===== src/rtl/mips_muldiv_unit.sv =====
// mips_muldiv_unit: iterative MULT/MULTU/DIV/DIVU with HI/LO plus MFHI/MFLO/MTHI/MTLO decode.
// The divide datapath and div_by_zero are built only when MIPS_MULDIV_DIV_EN is defined.
module mips_muldiv_unit #(
    parameter int WIDTH = 32
) (
    input  logic             clk,
    input  logic             reset_n,
    input  logic             start,
    input  logic [2:0]       alu_op,
    input  logic [5:0]       funct,
    input  logic [WIDTH-1:0] src_a,
    input  logic [WIDTH-1:0] src_b,
    output logic             busy,
    output logic             done,
    output logic             div_by_zero,
    output logic [WIDTH-1:0] hi,
    output logic [WIDTH-1:0] lo,
    output logic             md_sel,
    output logic [WIDTH-1:0] rd_data
);
    localparam int CW = $clog2(WIDTH);
    localparam logic [5:0] F_MFHI  = 6'b010000;
    localparam logic [5:0] F_MTHI  = 6'b010001;
    localparam logic [5:0] F_MFLO  = 6'b010010;
    localparam logic [5:0] F_MTLO  = 6'b010011;
    localparam logic [5:0] F_MULT  = 6'b011000;
    localparam logic [5:0] F_MULTU = 6'b011001;

    typedef enum logic [1:0] {IDLE, RUN, FIX} state_t;
    state_t state, state_nx;

    logic [WIDTH-1:0]   acc, mq, m, acc_step, mq_step, mag_a, mag_b;
    logic [CW-1:0]      cnt;
    logic               neg_lo, go, is_mul, is_div, dz, start_op, sa, sb, sgn;
    logic [WIDTH:0]     msum;
    logic [2*WIDTH-1:0] prod_fix, res;

    assign go       = start && alu_op == 3'b010 && state == IDLE;
    assign is_mul   = funct == F_MULT || funct == F_MULTU;
    assign sgn      = !funct[0];
    assign sa       = sgn && src_a[WIDTH-1];
    assign sb       = sgn && src_b[WIDTH-1];
    assign mag_a    = sa ? -src_a : src_a;
    assign mag_b    = sb ? -src_b : src_b;
    assign start_op = go && (is_mul || is_div);
    assign busy     = state != IDLE;
    assign md_sel   = alu_op == 3'b010 && (funct == F_MFHI || funct == F_MFLO);
    assign rd_data  = funct == F_MFHI ? hi : lo;
    // acc:mq holds partial product high half and the not-yet-consumed multiplier bits
    assign msum     = {1'b0, acc} + (mq[0] ? {1'b0, m} : {(WIDTH+1){1'b0}});
    assign prod_fix = neg_lo ? -{acc, mq} : {acc, mq};

`ifdef MIPS_MULDIV_DIV_EN
    localparam logic [5:0] F_DIV  = 6'b011010;
    localparam logic [5:0] F_DIVU = 6'b011011;
    logic           div_r, dz_r, neg_hi;
    logic [WIDTH:0] shl, diff;
    assign is_div = funct == F_DIV || funct == F_DIVU;
    assign dz     = is_div && src_b == '0;
    // restoring step: acc is the partial remainder, mq shifts dividend out and quotient in
    assign shl    = {acc, mq[WIDTH-1]};
    assign diff   = shl - {1'b0, m};
    assign {acc_step, mq_step} = div_r
        ? {diff[WIDTH] ? shl[WIDTH-1:0] : diff[WIDTH-1:0], mq[WIDTH-2:0], !diff[WIDTH]}
        : {msum, mq[WIDTH-1:1]};
    assign res = div_r ? {neg_hi ? -acc : acc, neg_lo ? -mq : mq} : prod_fix;

    always_ff @(posedge clk or negedge reset_n) begin
        if (!reset_n) begin
            div_r       <= 1'b0;
            dz_r        <= 1'b0;
            neg_hi      <= 1'b0;
            div_by_zero <= 1'b0;
        end else begin
            if (start_op) begin
                div_r  <= is_div;
                dz_r   <= dz;
                neg_hi <= !dz && (is_div ? sa : sa ^ sb);
            end
            div_by_zero <= state == FIX && dz_r;
        end
    end
`else
    assign is_div              = 1'b0;
    assign dz                  = 1'b0;
    assign {acc_step, mq_step} = {msum, mq[WIDTH-1:1]};
    assign res                 = prod_fix;
    assign div_by_zero         = 1'b0;
`endif

    always_ff @(posedge clk or negedge reset_n) begin
        if (!reset_n) state <= IDLE;
        else state <= state_nx;
    end

    always_comb begin
        state_nx = state == IDLE ? (start_op ? (dz ? FIX : RUN) : IDLE)
                 : state == RUN  ? (cnt == '0 ? FIX : RUN)
                 : IDLE;
    end

    always_ff @(posedge clk or negedge reset_n) begin
        if (!reset_n) begin
            {acc, mq, m, hi, lo} <= '0;
            cnt    <= '0;
            neg_lo <= 1'b0;
            done   <= 1'b0;
        end else begin
            done <= state == FIX;
            if (start_op) begin
                acc    <= dz ? src_a : '0;
                mq     <= dz ? '1 : is_div ? mag_a : mag_b;
                m      <= is_div ? mag_b : mag_a;
                cnt    <= CW'(WIDTH - 1);
                neg_lo <= !dz && (sa ^ sb);
            end else if (state == RUN) begin
                acc <= acc_step;
                mq  <= mq_step;
                cnt <= cnt - 1'b1;
            end
            if (state == FIX) {hi, lo} <= res;
            else if (go && funct == F_MTHI) hi <= src_a;
            else if (go && funct == F_MTLO) lo <= src_a;
        end
    end
endmodule


===== config.mk =====
export PLATFORM = ihp-sg13g2
export DESIGN_NAME = mips_muldiv_unit
export DESIGN_NICKNAME = d
export VERILOG_FILES = /design/src/rtl/mips_muldiv_unit.sv
export SDC_FILE = /design/constraint.sdc
export NUM_CORES = 1
export LEC_CHECK = 0
export BUFFER_PORTS_ARGS = -buffer_cell sg13g2_buf_2
export CAP_MARGIN = 20
export CORE_ASPECT_RATIO = 1.1
export CORE_MARGIN = 20
export CORE_UTILIZATION = 47
export CTS_BUF_LIST = sg13g2_buf_8
export DETAILED_ROUTE_END_ITERATION = 6
export GPL_TIMING_DRIVEN = 0
export PLACE_DENSITY_LB_ADDON = 0.3
export SLEW_MARGIN = 20
export SYNTH_ARGS = -nofsm -noshare
export SYNTH_HDL_FRONTEND = slang
export SYNTH_SLANG_ARGS = --single-unit

===== constraint.sdc =====
create_clock -name clk -period 7.6 [get_ports clk]
set_input_delay 0.38 -clock clk [delete_from_list [all_inputs] [get_ports clk]]
set_output_delay 0.38 -clock clk [all_outputs]
set_load 0.005 [all_outputs]

# Word-level counts from Yosys, hierarchy flattened
# Index checks and enable logic that the tools add are counted.
# op_classes
reduce_logical	18
add_sub_neg	5
eq_ne	10
n_mux	20
bitwise	1
# op_table
cell	count
32-bit two-way mux	13
64-bit two-way mux	1
32-bit negation	2
64-bit negation	1
6-bit by 5-bit == test with 1-bit output (second input constant)	6
32-bit by 32-bit adder with 33-bit output	1
5-bit two-way mux	2
1-bit logical AND	8
2-bit nonzero test	4
2-bit two-way mux	3
5-bit zero test	1
5-bit by 1-bit subtractor with 5-bit output (second input constant)	1
3-bit by 2-bit == test with 1-bit output (second input constant)	1
2-bit by 1-bit == test with 1-bit output (second input constant)	1
2-bit == test (second input constant)	1
2-bit zero test	1
1-bit logical OR	2
2-bit != test (second input constant)	1
2-bit AND reduction	1
1-bit zero test	1
1-bit two-way mux	1
1-bit XOR	1
# word_totals
inputBits	76
output_inout_bits	100
word_cells	63
register_bits	169

# Depth between registers and ports, before layout
# Gate-level depths: netlist of the first run.
# logic_depth
word_depth	7
depth_mapped	20
depth_no_buf	12

# Worst setup path before layout of the first run
# OpenSTA, ideal clock, no wires.
# synth_path
path_kind	reg-to-reg
startpoint	register mq[0]
endpoint	register hi[31]
required_ns	7.471
path_stages_with_launch	21
period_less_slack_ns	2.580
path_buffers	8
setup_time_ns	0.129
setup_slack_ns	5.020
arrival_time_ns	2.451
path_cell_list	dfrbpq_1 -> buf_4 -> or4_1 -> buf_4 -> or4_1 -> buf_2 -> nor4_2 -> nand3_1 -> buf_4 -> nand2b_1 -> buf_4 -> or4_1 -> buf_4 -> or3_1 -> buf_2 -> or3_1 -> buf_4 -> or4_1 -> o21ai_1 -> xor2_1 -> a21oi_1
# synth_via
elab_chain_cells	3
# synth_rtl
element	line_no	text
start: declaration	32	logic [WIDTH-1:0] acc, mq, m, acc_step, mq_step, mag_a, mag_b;
start signal: assignment	112	mq <= dz ? '1 : is_div ? mag_a : mag_b;
start signal: assignment	118	mq <= mq_step;
64-bit negation	51	assign prod_fix = neg_lo ? -{acc, mq} : {acc, mq};
64-bit two-way mux	51	
32-bit two-way mux	121	if (state == FIX) {hi, lo} <= res;
end signal: assignment	121	
end signal: assignment	122	else if (go && funct == F_MTHI) hi <= src_a;
end: declaration	16	output logic [WIDTH-1:0] hi,
# Every way passes these cells.
# A chain may end at the register's enable or synchronous reset.

# Final worst setup path of the first run
# layout_path
startpoint	register mq[0]
endpoint	register acc[29]
# layout_via
elab_chain_cells	4
# layout_rtl
element	line_no	text
32-bit two-way mux	50	assign msum = {1'b0, acc} + (mq[0] ? {1'b0, m} : {(WIDTH+1){1'b0}});
32-bit by 32-bit adder with 33-bit output	50	
32-bit two-way mux	116	end else if (state == RUN) begin
32-bit two-way mux	110	if (start_op) begin
end signal: assignment	111	acc <= dz ? src_a : '0;
end signal: assignment	117	acc <= acc_step;
end: declaration	32	
# Every way passes these cells. The select of a mux whose other input is x is not followed.

==> metrics.txt, run 1 <==
post-CTS setup buffer count=0; most common cell after layout, fill and taps aside=buf_1; grt ovf=0; RSZ-0062 raised after global routing=false; Slowest-stage cell, CP=buf_1; total wire length=68300 um; die width=253 um; Leak=1500 nW; Post-Route Hold Slack=278 ps; initial detailed-routing violation count=1093; Initial DRT Pass Iterations=5; Worst Tran Pin Value=430 ps; Synth cell types=31; Fill cells=2898; clk buf depth=3; Num CTS Buffers=49; most frequent CP cell=buf_1; pre-CTS setup slack=4300 ps; pins over their fanout limit=1; synthesized area=23500 sq um; final-report setup violation count=0; initial antenna violation count=0; n_taps=0; post_cts resized=0; CP Class=register to register; hold endpoint=mq[26]$_DFFE_PN0P_; final critical-path share of the clock period=44.9%; DPL Wire Length=55700 um; max-slew violations=0; Final Core Density=55.0%; Final Skew=9.47 ps; Synth Area per Inst=13.6 sq um; Initial Util=47.9%; Post-synth top flop=dfrbpq_1; FF+latch count, synth=169; status=complete, but fails checks; share of post-route cells with drive strength above 1=10.8%; # clock sinks=169; Layout Nets=2126; Final Critical Period=3410 ps; Root Driver=buf_8; Peak VDD IR=2.07 mV; dpl cells=1999; I/O pin total=176; first-pass GRT wire length=99900 um; Worst-path clk slew=30 ps; H-tree Lvls=5; Worst R2R Path Depth=17; core footprint=49000 sq um; GRT Total Usage=12.7%; Synth Instances=1725; die height=275 um; hold crit path type=primary input to register; Peak Freq=0.293 GHz; Worst EP arrival=3600 ps; # rows=61; Mapped Nets=1801; vias in the first global route=12900; Worst R2R End=acc[29]$_DFFE_PN0P_; worst skew pair latency=310 ps; drt drc=0; failing checks=max-fanout violations; crit-path cells=buf_4 -> buf_1 -> buf_1 -> buf_1 -> buf_1 -> buf_1 -> buf_1 -> buf_1 -> buf_1 -> buf_1 -> buf_1 -> buf_1 -> buf_1 -> buf_1 -> nand4_1 -> a21o_1 -> nand4_1; most frequent cells in the layout=365 x buf_1, 260 x o21ai_1, 224 x nand2_1; Final Non-Filler Cells=2057; final setup margin=4190 ps; pin count of the biggest net entering global routing=17; CP peak stage delay=320 ps; Routed Antenna Nets=0; hold path start=src_b[26]; Yosys Warn Count=1; wire length per cell=33.2 um; PwrDens=84.7 nW/um^2; # port buffers=144; Area Overhead vs Synth=14.7%; max_slew headroom=82.8%; n_diodes=0; max cap viols=0; worst reg2reg setup slack=4190 ps; vias per cell=6.64; number of hold buffers added after CTS=0; Fin. Hold Viols=0; reg2reg start=mq[0]$_DFFE_PN0P_; GPL Wtd Cong=0.570; crit path launch type=register; Die Area=69500 sq um; Worst Setup End Kind=register; Seq/Total Area, Yosys=35.2%; CP required=7790 ps; via count=13700; worst-path fanout max=8; setup TNS=0 ps; Worst Hold Path Cells=3; CTS tree=built
worst max-delay path: cells and delay by family, from the launching register on:
family | cells | cell delay, ps
DFF | 1 | 170
buffers and inverters | 14 | 2750
AOI/OAI and AO/OA | 1 | 150
and+or+nand+nor | 2 | 220
Yosys cell counts (all sizes together), types with 9 or more instances:
cell / n / area, sq um
a21o: 17 / 216
a21oi: 63 / 572
a221oi: 14 / 203
a22oi: 48 / 521
and2: 40 / 363
buf: 257 / 1940
dfrbpq: 169 / 8280
inv: 49 / 267
mux2: 79 / 1430
nand2: 224 / 1630
nand2b: 14 / 127
nand3: 64 / 581
nand3b: 9 / 114
nand4: 22 / 240
nor2: 74 / 537
nor2b: 19 / 172
nor3: 39 / 368
nor4: 15 / 218
o21ai: 260 / 2360
or2: 37 / 336
or3: 11 / 140
or4: 11 / 160
xnor2: 85 / 1230
xor2: 91 / 1320
area by class of cell:
class,count,area [sq um],area share [%]
Clock buffer,49,1160,4.29
Multi-Input combinational cell,1249,13000,48.3
Inverter,49,267,0.989
Tie cell,1,7.26,0.0269
Timing Repair Buffer,274,2250,8.34
Clock inverter,9,49.0,0.182
Buffer,257,1940,7.19
Sequential cell,169,8280,30.7
cell families (layout without fill, tap and decap cells):
family	count (synthesis)	in the layout	synth area share [%]
AO/OA/AOI/OAI	402	402	16.5
XOR/XNOR	176	176	10.9
buffers and inverters	306	638	9.38
flip-flops	169	169	35.2
multiplexers	79	79	6.10
other	1	1	0.0309
AND/OR/NAND/NOR	592	592	21.9
flip-flops by register name, summed over array words and instances (netlist names):
register,cells
acc,32
hi,32
lo,32
m,32
mq,32
cnt,5
state,2
done,1
neg_lo,1
where the power goes:
group	switching (mW)	total (mW)	internal, mW
Sequential	0.00840	1.23	1.22
Clock	0.289	0.766	0.476
Combinational	0.186	0.289	0.102
per-stage QoR:
stage	cell area (sq um)	total power, mW
after global placement	24800	1.51
after floorplan	23500	1.41
after detailed placement	25800	1.52
after global routing	27000	2.35
after CTS	27000	2.28
final	27000	2.28
metal layers:
layer | track usage, % | vias to the layer above | wire (um)
Metal1 | - | 6545 | -
Metal2 | 32.1 | 6359 | 32400
Metal3 | 18.2 | 753 | 27600
Metal4 | 2.34 | 8 | 8290
Metal5 | 0 | - | 15
worst max path at each step:
| stage | startpoint | end | slack (ps) | cells after the start |
|---|---|---|---|---|
| finish | mq[0]$_DFFE_PN0P_ | acc[29]$_DFFE_PN0P_ | 4190 | 17 |
| global route | mq[0]$_DFFE_PN0P_ | lo[1]$_DFFE_PN0P_ | 3980 | 17 |
| global placement | mq[0]$_DFFE_PN0P_ | hi[31]$_DFFE_PN0P_ | 4620 | 20 |
| CTS | mq[0]$_DFFE_PN0P_ | acc[29]$_DFFE_PN0P_ | 4280 | 17 |
| detailed placement | mq[0]$_DFFE_PN0P_ | acc[29]$_DFFE_PN0P_ | 4300 | 17 |
| floorplan | mq[0]$_DFFE_PN0P_ | hi[31]$_DFFE_PN0P_ | 5020 | 20 |
No activity file was read; power rests on OpenSTA's default activity.
==> inputs of run 2 (changes only) <==
==> constraint.sdc (replaced) <==
create_clock -name clk -period 3.4 [get_ports clk]
set_input_delay 0.17 -clock clk [delete_from_list [all_inputs] [get_ports clk]]
set_output_delay 0.17 -clock clk [all_outputs]
set_load 0.005 [all_outputs]
==> metrics.txt, run 2 (synthesis results as in run 1) <==
status=complete, but fails checks; failing checks=max-fanout violations; drt drc=0; hold crit path type=primary input to register; Leak=1500 nW; Layout Nets=2126; CP Class=register to register; CP required=3580 ps; first-pass GRT wire length=99900 um; most frequent cells in the layout=362 x buf_1, 260 x o21ai_1, 224 x nand2_1; I/O pin total=176; Crit. Startpoint=mq[0]$_DFFE_PN0P_; # rows=61; n_taps=0; Final Skew=8.73 ps; total power=5.10 mW; vias per cell=6.64; final setup margin=238 ps; GPL Wtd Cong=0.570; area of the multi-input gates=13000 sq um; Fin. Hold Viols=0; # port buffers=144; Peak Freq=0.316 GHz; GRT Total Usage=12.7%; RSZ-0062 raised after global routing=false; Worst Tran Pin Value=433 ps; CP Capture Point=acc[29]$_DFFE_PN0P_; crit-path cells=buf_4 -> buf_1 -> buf_1 -> buf_1 -> buf_1 -> buf_1 -> buf_1 -> buf_1 -> buf_1 -> buf_1 -> buf_1 -> buf_2 -> buf_1 -> buf_2 -> nand4_1 -> a21o_1 -> nand4_1; Routed Antenna Nets=0; core footprint=49000 sq um; Slowest-stage cell, CP=buf_1; via count=13700; Fill cells=2896; max_slew headroom=82.7%; die height=275 um; FF+latch area=8280 sq um; clk buf depth=3; worst skew pair latency=310 ps; share of post-route cells with drive strength above 1=10.9%; initial antenna violation count=0; most frequent CP cell=buf_1; Root Driver=buf_8; CTS tree=built; Post-Route Hold Slack=70.9 ps; DPL Wire Length=55700 um; Worst R2R Path Depth=17; Initial Util=47.9%; number of hold buffers added after CTS=0; pre-CTS setup slack=104 ps; Worst R2R End=acc[29]$_DFFE_PN0P_; final critical-path share of the clock period=93.0%; pins over their fanout limit=1; setup TNS=0 ps; crit path launch type=register; H-tree Lvls=5; wire length per cell=33.2 um; reg2reg start=mq[0]$_DFFE_PN0P_; CP peak stage delay=240 ps; Num CTS Buffers=49; Final Critical Period=3160 ps; # clock sinks=169; max cap viols=0; vias in the first global route=12900; initial detailed-routing violation count=1104; total wire length=68400 um; max-slew violations=0; most common cell after layout, fill and taps aside=buf_1; Worst-path clk slew=30 ps; pin count of the biggest net entering global routing=17; PwrDens=189 nW/um^2; Die Area=69500 sq um; grt ovf=0; n_diodes=0; Worst Setup End Kind=register; Peak VDD IR=4.60 mV; worst reg2reg setup slack=240 ps; die width=253 um; Initial DRT Pass Iterations=5; Area Overhead vs Synth=14.7%; Final Core Density=55.0%; worst-path fanout max=8; Worst EP arrival=3350 ps; final-report setup violation count=0
[run 2: cell count changes in the layout (fill, tap and decap cells not counted)]
cell	change
buf_1	-3
buf_2	+3
[run 2: per-stage QoR]
stage | cell area [sq um] | instances
finish | 27000 | 2057
global route | 27000 | 2057
CTS | 27000 | 2057
detailed placement | 25800 | 1999
global placement | 24800 | 1869
floorplan | 23500 | 1725
[run 2: power by group]
group	total, mW	switching, mW	internal (mW)
Combinational	0.648	0.418	0.230
Clock	1.71	0.641	1.06
Sequential	2.75	0.0187	2.73
[run 2: timing repair]
item	CTS	global route
gates resized for setup	0	3
setup buffers	0	0
endpoints found under the setup margin	0	8
[run 2: critical path, delay by kind of cell (launching register included)]
family | cells | cell delay (ps)
DFF | 1 | 170
buffers and inverters | 14 | 2530
AOI/OAI and AO/OA | 1 | 140
and+or+nand+nor | 2 | 190
[run 2: per-layer routing]
layer,GRT usage (%),up-vias,routed length (um)
Metal1,-,6546,-
Metal2,32.1,6341,32300
Metal3,18.2,753,27700
Metal4,2.34,11,8330
Metal5,0,-,100
[run 2: how the worst min path moves through the flow]
stage | slack, ps | startpoint | depth (start not counted) | to
2_1_floorplan | 270 | reset_n | 0 | acc[0]$_DFFE_PN0P_
3_5_place_dp | 320 | m[26]$_DFFE_PN0P_ | 2 | m[26]$_DFFE_PN0P_
4_1_cts | 50 | src_b[26] | 3 | mq[26]$_DFFE_PN0P_
6_report | 70 | src_b[26] | 3 | mq[26]$_DFFE_PN0P_
5_1_grt | 60 | src_b[13] | 3 | mq[13]$_DFFE_PN0P_
3_3_place_gp | 320 | m[26]$_DFFE_PN0P_ | 2 | m[26]$_DFFE_PN0P_
[run 2: layout make-up]
| class | instances | share of cell area (%) |
|---|---|---|
| multi-input cells | 1249 | 48.3 |
| plain buffers | 257 | 7.19 |
| flip-flops and latches | 169 | 30.7 |
| tie cells | 1 | 0.0269 |
| clock buffers | 49 | 4.29 |
| clock inverters | 9 | 0.182 |
| inverters | 49 | 0.989 |
| repair buffers | 274 | 8.36 |
==> inputs of run 3 (changes only) <==
--- a/config.mk
+++ b/config.mk
@@ -6,10 +6,9 @@
 export NUM_CORES = 1
 export LEC_CHECK = 0
 export BUFFER_PORTS_ARGS = -buffer_cell sg13g2_buf_2
-export CAP_MARGIN = 20
 export CORE_ASPECT_RATIO = 1.1
 export CORE_MARGIN = 20
-export CORE_UTILIZATION = 47
+export CORE_UTILIZATION = 38
 export CTS_BUF_LIST = sg13g2_buf_8
 export DETAILED_ROUTE_END_ITERATION = 6
 export GPL_TIMING_DRIVEN = 0
==> metrics.txt, run 3 (synthesis results as in run 1) <==
Metal3 WL=28500 um; via count=13700; final-report setup violation count=0; Leak=2240 nW; final critical-path share of the clock period=93.5%; Power Internal=4.02 mW; CP required=3600 ps; number of hold buffers added after CTS=0; share of post-route cells with drive strength above 1=10.9%; GRT Total Usage=11.0%; total power=5.10 mW; dpl cells=1998; H-tree Lvls=5; clk buf depth=3; Final Instance Area=27000 sq um; post-CTS setup buffer count=0; max-slew violations=0; DPL Wire Length=58600 um; CP peak stage delay=240 ps; Metal4 WL=6850 um; drt drc=0; Final Core Density=44.4%; n_taps=0; crit-path cells=buf_4 -> buf_1 -> buf_1 -> buf_1 -> buf_1 -> buf_1 -> buf_1 -> buf_1 -> buf_2 -> buf_1 -> buf_1 -> buf_2 -> buf_1 -> buf_2 -> nand4_1 -> a21o_1 -> nand4_1; # rows=68; max cap viols=0; pin count of the biggest net entering global routing=17; Root Driver=buf_8; pins over their fanout limit=2; CTS tree=built; wire length per cell=34.4 um; most common cell after layout, fill and taps aside=buf_1; net switching power figure=1.08 mW; # port buffers=144; vias per cell=6.63; die height=301 um; crit path launch type=register; GPL Wtd Cong=0.556; die width=277 um; Worst Tran Pin Value=369 ps; Cell Area, Placed=25800 sq um; Initial DRT Pass Iterations=5; initial antenna violation count=0; Die Area=83400 sq um; Num CTS Buffers=49; Worst Setup End Kind=register; worst-path fanout max=8; Slowest-stage cell, CP=buf_1; switch share=21.1%; total wire length=70900 um; Crit. Startpoint=mq[0]$_DFFE_PN0P_; sequential power share=53.9%; Peak Freq=0.315 GHz; max_slew headroom=85.3%; Worst-path clk slew=30 ps; grt ovf=0; Area Overhead vs Synth=14.8%; worst skew pair latency=320 ps; Peak VDD IR=4.37 mV; initial detailed-routing violation count=1100; hold path start=src_b[26]; Final Skew=11.9 ps; PwrDens=189 nW/um^2; # clock sinks=169; Logic pwr share=12.8%; Clock power frac=33.3%; core footprint=60800 sq um; status=complete, but fails checks; Final Non-Filler Cells=2061; failing checks=max-fanout violations; most frequent CP cell=buf_1; vias in the first global route=13000; most frequent cells in the layout=361 x buf_1, 260 x o21ai_1, 224 x nand2_1; Initial Util=38.6%; Layout Nets=2125; Routed Antenna Nets=0; Fin. Hold Viols=0; CP Class=register to register; RSZ-0062 raised after global routing=false; WL Metal2=35400 um; I/O pin total=176; first-pass GRT wire length=102000 um; Final Critical Period=3180 ps; hold crit path type=primary input to register; Worst EP arrival=3380 ps; setup TNS=0 ps; reg2reg start=mq[0]$_DFFE_PN0P_
-- run 3: worst max-delay path, delay by kind of cell, from the launching register on --
kind,cells,cell delay (ps)
AO/OA/AOI/OAI,1,140
buffers and inverters,14,2580
AND/OR/NAND/NOR,2,180
flip-flops,1,170
-- run 3: metrics by stage --
step                      hold slack, ps  setup WS (ps)
final                               71.1            222
after global routing                28.1           46.6
after detailed placement             323          -25.5
after CTS                           43.7           76.6
after global placement               315            369
after floorplan                      267            820
-- run 3: layer usage --
layer	vias up	share of wire, %	GRT usage [%]
Metal3	632	40	15.9
Metal1	6570	-	-
Metal2	6450	50	27.7
Metal4	20	9.7	1.84
Metal5	-	0.12	0
-- run 3: area by class of cell --
class                      instances  area [sq um]
sequential                       169          8280
inverter                          49           267
clock buffer                      49          1160
clock inverter                     9          49.0
multi-input combinational       1249         13000
fill                            3801         33800
timing repair buffer             273          2250
tie                                1          7.26
buffer                           257          1940
antenna                            5          27.2
-- run 3: what timing repair did --
| action | 4_1_cts | 5_1_grt |
|---|---|---|
| endpoints found under the setup margin | 5 | 9 |
| cloned | 0 | 0 |
| resized for setup | 1 | 2 |
| endpoints found under the hold margin | 0 | 0 |
-- run 3: worst paths after layout --
path	slack (ps)	to	cells after the start
setup / recovery	220	acc[29]$_DFFE_PN0P_	17
hold / removal	70	mq[26]$_DFFE_PN0P_	3
setup reg to reg	220	acc[29]$_DFFE_PN0P_	17
hold reg to reg	330	m[26]$_DFFE_PN0P_	2
max in group asynchronous	2410	lo[22]$_DFFE_PN0P_	5
min in group asynchronous	330	m[9]$_DFFE_PN0P_	2
-- run 3: power by group through the flow --
stage | registers (mW) | clock network, mW | logic, mW
floorplan | 2.77 | 0 | 0.392
global placement | 2.78 | 0 | 0.594
detailed placement | 2.77 | 0 | 0.640
CTS | 2.75 | 1.70 | 0.643
global route | 2.75 | 1.79 | 0.708
finish | 2.75 | 1.70 | 0.653
